### config.mk
export PLATFORM = ihp-sg13g2
export DESIGN_NAME = alu_serial_seq
export DESIGN_NICKNAME = d
export VERILOG_FILES = /design/src/rtl/alu_seq_pkg.sv /design/src/rtl/alu_serial_seq.sv
export SDC_FILE = /design/constraint.sdc
export NUM_CORES = 1
export LEC_CHECK = 0
export BUFFER_PORTS_ARGS = -buffer_cell sg13g2_buf_2
export CAP_MARGIN = 10
export CORE_MARGIN = 25
export CORE_UTILIZATION = 59
export CTS_BUF_LIST = sg13g2_buf_4 sg13g2_buf_8
export DETAILED_ROUTE_END_ITERATION = 7
export PLACE_DENSITY = 0.92
export SLEW_MARGIN = 30
export SYNTH_ARGS = -nofsm -noshare
export SYNTH_HDL_FRONTEND = slang
export SYNTH_SLANG_ARGS = --single-unit
### constraint.sdc
create_clock -name clk -period 1.55 [get_ports clk]
set_clock_uncertainty 0.05 [all_clocks]
set_input_delay 0.155 -clock clk [delete_from_list [all_inputs] [get_ports clk]]
set_output_delay 0.155 -clock clk [all_outputs]
set_load 0.01 [all_outputs]
### src/rtl/alu_seq_pkg.sv
// Shared definitions for the bit-serial ALU sequencer: FSM state encoding and
// the op codes understood by the external 1-bit ALU.
package alu_seq_pkg;

    typedef enum logic [1:0] {
        IDLE  = 2'd0,
        SHIFT = 2'd1,
        DONE  = 2'd2
    } state_e;

    localparam logic [1:0] OP_AND  = 2'b00;
    localparam logic [1:0] OP_OR   = 2'b01;
    localparam logic [1:0] OP_XOR  = 2'b10;
    localparam logic [1:0] OP_XNOR = 2'b11;

endpackage

### src/rtl/alu_serial_seq.sv
// Bit-serial sequencer driving an external 1-bit ALU, LSB first, WIDTH cycles per op.
// Optional feature: define ALU_SEQ_ABORT_EN to add the abort input.
module alu_serial_seq #(
    parameter int WIDTH = 8
) (
    input  logic             clk,
    input  logic             rst,
    input  logic             start,
    input  logic [1:0]       op,
    input  logic [WIDTH-1:0] a,
    input  logic [WIDTH-1:0] b,
`ifdef ALU_SEQ_ABORT_EN
    input  logic             abort,
`endif
    output logic             busy,
    output logic             done,
    output logic [WIDTH-1:0] result,
    output logic             zero,
    output logic [1:0]       alu_ctrl,
    output logic             alu_a,
    output logic             alu_b,
    input  logic             alu_y,
    input  logic             alu_z
);

    import alu_seq_pkg::*;

    localparam int CNT_W = (WIDTH > 1) ? $clog2(WIDTH) : 1;
    localparam logic [CNT_W-1:0] CNT_LAST = CNT_W'(WIDTH - 1);

    state_e            state_q, state_d;
    logic [WIDTH-1:0]  a_q, a_d;
    logic [WIDTH-1:0]  b_q, b_d;
    logic [1:0]        op_q, op_d;
    logic [WIDTH-1:0]  result_q, result_d;
    logic              zero_q, zero_d;
    logic [CNT_W-1:0]  cnt_q, cnt_d;
    logic              abort_w;

`ifdef ALU_SEQ_ABORT_EN
    assign abort_w = abort;
`else
    assign abort_w = 1'b0;
`endif

    // NOTE: every next-state signal gets its default first, so no path through
    // the case statement can leave one unassigned and infer a latch.
    always_comb begin
        state_d  = state_q;
        a_d      = a_q;
        b_d      = b_q;
        op_d     = op_q;
        result_d = result_q;
        zero_d   = zero_q;
        cnt_d    = cnt_q;

        case (state_q)
            IDLE: begin
                // Abort outranks a simultaneous start.
                if (start && !abort_w) begin
                    a_d      = a;
                    b_d      = b;
                    op_d     = op;
                    result_d = '0;
                    zero_d   = 1'b1;
                    cnt_d    = '0;
                    state_d  = SHIFT;
                end
            end
            SHIFT: begin
                if (abort_w) begin
                    // Leave result/zero at their cleared start-of-operation values.
                    result_d = '0;
                    zero_d   = 1'b1;
                    state_d  = IDLE;
                end else begin
                    result_d = {alu_y, result_q[WIDTH-1:1]};
                    a_d      = a_q >> 1;
                    b_d      = b_q >> 1;
                    zero_d   = zero_q & alu_z;
                    cnt_d    = cnt_q + CNT_W'(1);
                    if (cnt_q == CNT_LAST) begin
                        state_d = DONE;
                    end
                end
            end
            DONE:    state_d = IDLE;
            default: state_d = IDLE;
        endcase
    end

    // NOTE: sequential state uses non-blocking assignments so every register
    // samples the pre-edge value of every other register.
    always_ff @(posedge clk or posedge rst) begin
        if (rst) begin
            state_q  <= IDLE;
            a_q      <= '0;
            b_q      <= '0;
            op_q     <= '0;
            result_q <= '0;
            zero_q   <= 1'b0;
            cnt_q    <= '0;
        end else begin
            state_q  <= state_d;
            a_q      <= a_d;
            b_q      <= b_d;
            op_q     <= op_d;
            result_q <= result_d;
            zero_q   <= zero_d;
            cnt_q    <= cnt_d;
        end
    end

    assign busy     = (state_q == SHIFT);
    assign done     = (state_q == DONE);
    assign result   = result_q;
    assign zero     = zero_q;
    assign alu_ctrl = op_q;
    assign alu_a    = busy & a_q[0];
    assign alu_b    = busy & b_q[0];

endmodule

[After elaboration in Yosys (flattened, before gate mapping)]
Cells that the tools add are included.
Storage, ports and cells
  bits in registers: 32
  bits of input ports: 23
  output and inout bits: 15
  logic and storage cells: 34
Operators by class
  add/subtract/negate cells: 1
  equality and inequality tests: 5
  mux-type cells: 13
  bitwise operators: 3
  reduce and logical (&&, ||, !) cells: 5
Operators with widths (count)
  case mux 8 bit (2 select lines): 3
  two-way mux 8 bit: 3
  case mux 3 bit (2 select lines): 1
  AND reduction 2 bit: 3
  two-way mux 2 bit: 2
  case mux 2 bit (2 select lines): 1
  adder 3 x 1 -> 3 bit, second input constant: 1
  AND 1 bit: 3
  == test 3 bit, second input constant: 1
  two-way mux 3 bit: 1
  == test 2 x 1 -> 1 bit, second input constant: 1
  == test 2 bit, second input constant: 1
  logical NOT 2 bit: 1
  inequality test 2 x 1 -> 1 bit, second input constant: 1
  inequality test 2 bit, second input constant: 1
  case mux 1 bit (2 select lines): 1
  nonzero test 2 bit: 1
  two-way mux 1 bit: 1

[Depth between registers and ports, before layout]
Gate-level depths: netlist of the first run.
  word-level depth: 3
  gate-level depth with buffers: 5
  depth with buffers taken out: 3

[Worst setup path after synthesis of the first run]
Ideal clock, no wire load.
  kind: register -> output
  start: register state_q[0]
  end: output port alu_a
  arrival: 0.650 ns
  required time: 1.345 ns
  slack: 0.695 ns
  cell stages (with the launch flop): 5
  path buffers: 2
  cells stage by stage: dfrbpq_1 buf_8 nor2b_2 buf_8 and2_1
Between the ends
  cells in the longest elaborated chain, start to end: 2
RTL lines
  start: declaration: line alu_serial_seq.sv:31  | state_e state_q, state_d;
  start signal: assignment: line alu_serial_seq.sv:104  | state_q <= state_d;
  == test 2 x 1 -> 1 bit: line alu_serial_seq.sv:114  | assign busy = (state_q == SHIFT);
  via busy: line alu_serial_seq.sv:15  | output logic busy,
  AND 1 bit: line alu_serial_seq.sv:119  | assign alu_a = busy & a_q[0];
  end: declaration: line alu_serial_seq.sv:20  | output logic alu_a,
The timed path passes the listed nets, and every way through them passes these cells.

[Worst setup path in the final report of the first run]
  start: register state_q[1]
  end: output port alu_b
Between the ends
  cells in the longest elaborated chain, start to end: 2
RTL lines
  == test 2 x 1 -> 1 bit: line alu_serial_seq.sv:114
  AND 1 bit: line alu_serial_seq.sv:120  | assign alu_b = busy & b_q[0];
  end: declaration: line alu_serial_seq.sv:21  | output logic alu_b,
Every way passes these cells.

==> reports/metrics.csv, run 1 <==
metric,value,unit
power_frac_seq,60.5,%
fillers,185,
fin_util,74.5,%
antenna_found_initial,0,
drt_iter0_drc,97,
design.die.area,0.0139,mm2
synthFlopType,dfrbpq_1,
yosysTopAreaCellShare,57.5,%
endpoint_kind,output pin,
start_kind,register,
post-route-period-util,82.9,%
synth_seq_area_share,57.5,%
status,"complete, no violations",
ys_types,21,
cts_buffers,9,
drive_above_1_share,24.3,%
seqCellArea,0.00157,mm2
power_switching,0.679,mW
synth_seq_cells,32,
placementRows,17,
drc,0,
crit_top_cell,buf_1,
power_frac_clock,14.1,%
grt_overflow_total,0,
path_max_fanout,8,
metal4_length,189,um
synthCells,147,
yosys_warnings,1,
top_usage_layer,Metal2,
whs_path_depth,3,
maxCapViolCount,0,
gr-usage-all-layers,5.56,%
setup_violations,0,
worst_pin_slew,231,ps
hold_violations,0,
syn-cell-area,0.00273,mm2
peakVddDrop,5470,uV
drv_slew,0,
cts_resized,0,
synth_area_leaders,"dfrbpq_1, o21ai_1, a22oi_1",
wirelength_metal2,2.84,mm
grt_pass1_wl,8.53,mm
tritoncts,built,
fp.coreArea,0.00432,mm2
cp_slowest_cell,dfrbpq_1,
dp_hpwl,4.26,mm
worst-setup-path-type,register to output pin,
synth_top_area_cell,dfrbpq_1,
p_comb_share,25.5,%
die_x,118,um
dr.pass1.iters,4,
place_inst,193,
use_metal3,8.35,%
setup_tns,0,ps
final_nets,227,
multi_input_area,0.00102,mm2
crit_required,1340,ps
metal2_usage,14.5,%
clockRootBuffer,buf_4,
p_leak,90.6,nW
wl_metal3,2.28,mm
metal4_usage,0.101,%
reg2regPathDepth,5,
crit_chain,buf_1 > nor2b_2 > buf_1 > and2_1 > buf_2,
powerDensity,866,mW/mm2
die_h,118,um
clk_pin_slew,40,ps
synth.net_count,170,
fanout_violations,0,
slew_headroom,90.8,%
vias,1263,
clk_path_buf_depth,2,
syn2layout_area_growth,17.9,%
routabilityCongestion,0.555,
postCtsSetupRepairBufs,0,
wl_per_cell,26.3,um
rsz0062_at_grt,false,
syn_avg_cell_area,18.6,um2
start_util,63.2,%
synthTopCellsByCount,"o21ai_1, dfrbpq_1, a22oi_1",
diodes,0,
h-tree-depth,3,
hp-class,input port to register,
yosysMostFrequentCell,o21ai_1,
detail-route-antenna-nets,0,
ios,38,
fmax,778,MHz
final_cell_count_no_fill,202,
swShare,24.4,%
ctsHoldBuffers,0,
grt_pass1_vias,1330,
intPower,2.11,mW
cp_data_arrival_time,1080,ps
portBuffers,37,
tap_cells,0,
fin_crit,1290,ps
cts.sinks,32,
viasPerCell,6.25,
clk_latency,210,ps
slowest_delay,240,ps
grt_start_max_net_pins,9,
wl,5.31,mm
-- cell families after synthesis --
logic type	count (synthesis)	synth area share, %
buffers and inverters	14	5.12
AND/OR/NAND/NOR	38	13.0
multiplexers	4	2.66
flip-flops	32	57.5
AO/OA/AOI/OAI	59	21.8
-- layout make-up --
type / instances / area share [%]
Sequential cell: 32 / 48.7
Multi-Input combinational cell: 101 / 31.8
Timing Repair Buffer: 57 / 14.9
Clock buffer: 9 / 4.06
Inverter: 3 / 0.508
-- flip-flops by register name, summed over array words and instances, names as in the netlist --
register / flops
result: 8
b_q: 8
alu_ctrl: 2
state_q: 2
cnt_q: 3
a_q: 8
zero: 1
-- final timing paths --
path	from	endpoint	slack (ps)
worst max-delay path	state_q[1]$_DFFE_PP0P_	alu_b	260
worst min-delay path	a[7]	a_q[7]$_DFFE_PP0P_	80
worst max register to register	state_q[1]$_DFFE_PP0P_	b_q[6]$_DFFE_PP0P_	450
worst min register to register	a_q[2]$_DFFE_PP0P_	a_q[2]$_DFFE_PP0P_	250
max in group asynchronous	rst	a_q[7]$_DFFE_PP0P_	830
min in group asynchronous	rst	b_q[6]$_DFFE_PP0P_	110
-- routing by layer --
metal / up-vias / part of all wire, %
Metal5: - / 0
Metal1: 662 / -
Metal2: 567 / 53
Metal4: 0 / 3.6
Metal3: 34 / 43
-- critical path: cells and delay by family (launching register included) --
family / cells / cell delay [ps]
buffers and inverters: 3 / 400
DFF: 1 / 240
and+or+nand+nor: 2 / 230
-- stage by stage --
stage	setup slack (ps)	hold slack [ps]	total power [mW]	cell area, um2
6_report	264	76.8	2.79	3220
5_1_grt	164	65.8	2.94	3220
4_1_cts	269	68.2	2.81	3220
3_5_place_dp	462	238	2.41	3090
3_3_place_gp	541	232	2.36	3090
2_1_floorplan	583	206	2.16	2730
-- layout by cell type (no fill, tap or decap) --
| cell | instances |
|---|---|
| mux2_1 | 4 |
| nor2_2 | 1 |
| and3_1 | 1 |
| a21o_1 | 8 |
| a22oi_1 | 17 |
| buf_2 | 37 |
| or2_1 | 1 |
| and2_1 | 12 |
| buf_1 | 20 |
| dfrbpq_1 | 32 |
| nand3_1 | 3 |
| a21oi_1 | 1 |
| nor2b_2 | 2 |
| nand2_1 | 3 |
| nor2b_1 | 13 |
| inv_1 | 3 |
| nand3b_1 | 1 |
| o21ai_1 | 33 |
| nor2_1 | 1 |
| buf_4 | 9 |
-- power groups by stage --
stage / registers (mW) / logic [mW] / clock network [mW]
2_1_floorplan: 1.68 / 0.478 / 0
3_3_place_gp: 1.68 / 0.678 / 0
3_5_place_dp: 1.70 / 0.718 / 0
4_1_cts: 1.68 / 0.722 / 0.400
5_1_grt: 1.71 / 0.798 / 0.431
6_report: 1.68 / 0.710 / 0.392
Note: power is estimated with default switching activity, not from simulation.
==> run 2: changes to the inputs <==
--- a/config.mk
+++ b/config.mk
@@ -8,10 +8,10 @@
 export BUFFER_PORTS_ARGS = -buffer_cell sg13g2_buf_2
 export CAP_MARGIN = 10
 export CORE_MARGIN = 25
-export CORE_UTILIZATION = 59
+export CORE_UTILIZATION = 55
 export CTS_BUF_LIST = sg13g2_buf_4 sg13g2_buf_8
 export DETAILED_ROUTE_END_ITERATION = 7
-export PLACE_DENSITY = 0.92
+export PLACE_DENSITY = 0.87
 export SLEW_MARGIN = 30
 export SYNTH_ARGS = -nofsm -noshare
 export SYNTH_HDL_FRONTEND = slang
==> constraint.sdc (replaced) <==
create_clock -name clk -period 1.3 [get_ports clk]
set_clock_uncertainty 0.05 [all_clocks]
set_input_delay 0.13 -clock clk [delete_from_list [all_inputs] [get_ports clk]]
set_output_delay 0.13 -clock clk [all_outputs]
set_load 0.01 [all_outputs]
==> reports/metrics.csv, run 2 (synthesis gave the netlist of run 1 again) <==
metric,value,unit,change
tritoncts,built,,
cp_data_arrival_time,960,ps,-120 ps
timing.rr.start,state_q[0]$_DFFE_PP0P_,,
syn2layout_area_growth,18.2,%,
min_from,a[7],,
grt_pass1_vias,1280,,-3.8%
rsz0062_at_grt,false,,
dr.pass1.iters,4,,unchanged
slowest_delay,230,ps,about the same
gr-usage-all-layers,5.37,%,-0.19 points
clk_latency,210,ps,about the same
wl_per_cell,25.8,um,-1.8%
crit_start,state_q[0]$_DFFE_PP0P_,,
top_usage_layer,Metal2,,
fin_crit,1140,ps,
path_max_fanout,6,,-2
fillers,220,,+19%
grt_start_max_net_pins,9,,unchanged
clk_path_buf_depth,2,,unchanged
diodes,0,,unchanged
fanout_violations,0,,unchanged
metal4_usage,0,%,-0.10 points
setup_violations,0,,unchanged
cts_resized,0,,unchanged
status,"complete, no violations",,
slew_headroom,90.9,%,+0.11 points
cp_slowest_cell,dfrbpq_1,,
design.die.area,0.0145,mm2,+4.2%
vias,1300,,+2.9%
ios,38,,unchanged
p_leak,116,nW,+28%
drt_iter0_drc,82,,-15%
placementRows,18,,+1
dp_hpwl,4.15,mm,-2.4%
rrSetupSlack,290,ps,-160 ps
grt_pass1_wl,8.39,mm,-1.7%
detail-route-antenna-nets,0,,unchanged
peakVddDrop,6180,uV,+13%
routabilityCongestion,0.525,,-5.3%
final_nets,228,,+0.44%
endpoint_kind,output pin,,
setup_tns,0,ps,unchanged
final_common_cell,buf_2,,
fmax,877,MHz,
antenna_found_initial,0,,unchanged
postCtsSetupRepairBufs,0,,unchanged
worst-setup-path-type,register to output pin,,
finalPower,3.32,mW,+19%
clockRootBuffer,buf_4,,
drv_slew,0,,unchanged
crit_chain,nor2b_2 > buf_1 > and2_1 > buf_2,,
grt_overflow_total,0,,unchanged
fp.coreArea,0.00474,mm2,+9.7%
cts.sinks,32,,unchanged
metal2_usage,14.6,%,+0.090 points
h-tree-depth,3,,unchanged
start_kind,register,,
maxCapViolCount,0,,unchanged
viasPerCell,6.40,,+2.4%
drc,0,,unchanged
wl,5.24,mm,-1.3%
die_x,120,um,+2.1%
cts_buffers,9,,unchanged
portBuffers,37,,unchanged
start_util,57.6,%,-5.6 points
crit_required,1120,ps,-220 ps
worst_pin_slew,228,ps,-2.66 ps
layout_common_cells,"buf_2, o21ai_1, dfrbpq_1",,
hp-class,input port to register,,
fin_util,68.1,%,-6.4 points
clk_pin_slew,40,ps,about the same
ctsHoldBuffers,0,,unchanged
powerDensity,1030,mW/mm2,+19%
use_metal3,7.72,%,-0.64 points
hold_violations,0,,unchanged
drive_above_1_share,24.6,%,+0.37 points
tap_cells,0,,unchanged
die_h,120,um,+2.1%
post-route-period-util,87.7,%,
## run 2: cell count changes in the layout (fill, tap and decap cells not counted)
cell,before,now
buf_2,37,38
## run 2: layer usage
layer / wire length (um) / up-vias / part of all wire, %
Metal2: 2940 / 607 / 56
Metal1: - / 659 / -
Metal3: 2170 / 34 / 41
Metal4: 123 / 0 / 2.3
Metal5: 0 / - / 0
## run 2: layout make-up
cell class	count	area, um2	area share (%)
inverter	3	16.3	0.506
multi-input combinational	101	1020	31.7
sequential	32	1570	48.6
clock buffer	9	131	4.05
timing repair buffer	58	490	15.2
## run 2: report_power, final
group	switching (mW)	total [mW]	internal (mW)
Combinational	0.428	0.842	0.414
Sequential	0.163	2.01	1.85
Clock	0.216	0.468	0.252
Total	0.808	3.32	2.51
## run 2: through the flow
| stage | worst slack, ps | std cells | hold WS [ps] | area, um2 |
|---|---|---|---|---|
| 5_1_grt | 83.6 | 203 | 30.7 | 3230 |
| 6_report | 160 | 203 | 36.1 | 3230 |
| 4_1_cts | 150 | 203 | 25.2 | 3230 |
| 2_1_floorplan | 358 | 147 | 181 | 2730 |
| 3_5_place_dp | 300 | 194 | 236 | 3100 |
| 3_3_place_gp | 348 | 194 | 233 | 3100 |
## run 2: worst max-delay path, delay by kind of cell (launching register included)
kind | cells | cell delay, ps
and+or+nand+nor | 2 | 280
DFF | 1 | 230
buffers and inverters | 2 | 240
## run 2: final timing paths
kind                            cells past startpoint                     to
worst min-delay path                                3     a_q[7]$_DFFE_PP0P_
worst max-delay path                                4                  alu_b
min in group asynchronous                           2     a_q[3]$_DFFE_PP0P_
max in group asynchronous                           3     b_q[0]$_DFFE_PP0P_
worst max register to register                      4  result[6]$_DFFE_PP0P_
worst min register to register                      2     b_q[1]$_DFFE_PP0P_
==> run 3: changes to the inputs <==
--- a/config.mk
+++ b/config.mk
@@ -5,12 +5,14 @@
 export SDC_FILE = /design/constraint.sdc
 export NUM_CORES = 1
 export LEC_CHECK = 0
+export ABC_AREA = 1
 export BUFFER_PORTS_ARGS = -buffer_cell sg13g2_buf_2
 export CAP_MARGIN = 10
 export CORE_MARGIN = 25
 export CORE_UTILIZATION = 55
 export CTS_BUF_LIST = sg13g2_buf_4 sg13g2_buf_8
 export DETAILED_ROUTE_END_ITERATION = 7
+export GPL_TIMING_DRIVEN = 0
 export PLACE_DENSITY = 0.87
 export SLEW_MARGIN = 30
 export SYNTH_ARGS = -nofsm -noshare
==> reports/metrics.csv, run 3 <==
metric,value,unit,change
fin_crit,1210,ps,+68.6 ps
ctsHoldBuffers,0,,unchanged
clockRootBuffer,buf_4,,
setup_violations,0,,unchanged
status,"complete, no violations",,
crit_required,1120,ps,about the same
grt_pass1_vias,1480,,+16%
p_leak,104,nW,-10%
yosysTopAreaCellShare,55.9,%,-1.5 points
yosys_warnings,1,,unchanged
synth_seq_area_share,55.9,%,-1.5 points
ios,38,,unchanged
dp_hpwl,4.36,mm,+4.9%
portBuffers,37,,unchanged
hp-class,input port to register,,
synth_seq_cells,32,,unchanged
r2r_end,b_q[1]$_DFFE_PP0P_,,
start_kind,register,,
drc,0,,unchanged
dr.pass1.iters,4,,unchanged
whs_endpoint,b_q[7]$_DFFE_PP0P_,,
finalPower,3.72,mW,+12%
rrSetupSlack,100,ps,-190 ps
whs_path_depth,3,,unchanged
drv_slew,0,,unchanged
synthCells,189,,+29%
synth_area_leaders,"dfrbpq_1, nand2_1, nand3_1",,
drt_iter0_drc,59,,-28%
worst-setup-path-type,register to output pin,,
syn-cell-area,0.00280,mm2,+2.7%
worst_pin_slew,242,ps,+13.2 ps
post-route-period-util,93.0,%,+5.3 points
placementRows,18,,unchanged
powerDensity,1090,mW/mm2,+6.0%
routabilityCongestion,0.529,,+0.80%
synth_top_area_cell,dfrbpq_1,,
die_h,121,um,+0.79%
yosysMostFrequentCell,nand2_1,,
clk_latency,210,ps,about the same
syn_avg_cell_area,14.8,um2,-20%
h-tree-depth,3,,unchanged
ys_types,16,,-24%
layout_common_cells,"nand2_1, buf_2, dfrbpq_1",,
fin_ws,91.2,ps,-68.6 ps
timing.rr.start,state_q[1]$_DFFE_PP0P_,,
wl_per_cell,22.4,um,-13%
reg2regPathDepth,9,,+5
grt_start_max_net_pins,9,,unchanged
hold_violations,0,,unchanged
path_max_fanout,8,,+2
clk_path_buf_depth,2,,unchanged
cts_buffers,9,,unchanged
grt_overflow_total,0,,unchanged
vias,1385,,+6.5%
viasPerCell,5.50,,-14%
clk_pin_slew,40,ps,about the same
fillers,249,,+13%
synthFlopType,dfrbpq_1,,
wl,5.64,mm,+7.5%
fmax,827,MHz,-5.7%
setup_tns,0,ps,unchanged
drive_above_1_share,25.0,%,+0.37 points
grt_pass1_wl,8.94,mm,+6.5%
antenna_found_initial,0,,unchanged
final_common_cell,nand2_1,,
peakVddDrop,17200,uV,+180%
slew_headroom,90.4,%,-0.53 points
die_x,121,um,+0.79%
design.die.area,0.0147,mm2,+1.6%
final_nets,277,,+21%
fp.coreArea,0.00480,mm2,+1.4%
tritoncts,built,,
maxCapViolCount,0,,unchanged
fin_util,71.1,%,+3.0 points
holdWs,32.6,ps,-3.47 ps
detail-route-antenna-nets,0,,unchanged
synth.net_count,212,,+25%
syn2layout_area_growth,21.7,%,
endpoint_kind,output pin,,
fanout_violations,0,,unchanged
start_util,58.4,%,+0.77 points
tap_cells,0,,unchanged
cp_data_arrival_time,1030,ps,+70 ps
cts.sinks,32,,unchanged
diodes,0,,unchanged
place_ws,91.2,ps,-209 ps
synthTopCellsByCount,"nand2_1, dfrbpq_1, nand3_1",,
min_from,b[7],,
gr-usage-all-layers,5.73,%,+0.36 points
run 3: how the worst max path moves through the flow:
stage | startpoint | end | slack (ps) | cells past startpoint
floorplan | rst | a_q[0]$_DFFE_PP0P_ | 360 | 1
finish | state_q[1]$_DFFE_PP0P_ | alu_b | 90 | 7
detailed placement | state_q[0]$_DFFE_PP0P_ | b_q[1]$_DFFE_PP0P_ | 90 | 9
CTS | state_q[0]$_DFFE_PP0P_ | alu_b | 40 | 7
global route | state_q[1]$_DFFE_PP0P_ | alu_b | -7 | 7
global placement | rst | b_q[3]$_DFFE_PP0P_ | 90 | 2
run 3: layout make-up:
cell class | instances | area, um2 | area share, %
flip-flops and latches | 32 | 1570 | 45.9
multi-input cells | 135 | 1070 | 31.2
repair buffers | 54 | 479 | 14.0
clock buffers | 9 | 131 | 3.83
plain buffers | 9 | 94.3 | 2.76
inverters | 13 | 76.2 | 2.23
run 3: metrics by stage:
step | area (um2) | std cells
after CTS | 3400 | 251
final | 3410 | 252
after detailed placement | 3260 | 242
after floorplan | 2800 | 189
after global placement | 3140 | 226
after global routing | 3410 | 252
run 3: metal layers:
metal / global-route usage, % / routed length, um / vias to the layer above
Metal1: - / - / 743
Metal2: 14.3 / 2750 / 611
Metal3: 9.18 / 2690 / 31
Metal4: 0 / 193 / 0
Metal5: 0 / 0 / -
run 3: kinds of logic (layout without fill, tap and decap cells):
family	count (synthesis)	after routing	synth area share, %
AO/OA/AOI/OAI	17	17	5.63
buffers and inverters	22	85	6.08
AND/OR/NAND/NOR	118	118	32.4
flip-flops	32	32	55.9
run 3: where the power goes:
group	switching (mW)	internal, mW
combinational	0.676	0.518
clock	0.213	0.252
sequential	0.144	1.92
total	1.03	2.69
run 3: critical path, stage by stage (launching register included):
cell	delay, ps
dfrbpq_1	210
inv_4	40
buf_2	120
nand2_2	80
buf_2	100
buf_4	110
nor2b_1	60
buf_2	90
run 3: timing repair:
action | CTS | global route
pin swaps | 0 | 1
setup endpoints to repair | 1 | 2
resized for setup | 4 | 2
setup buffers | 0 | 1
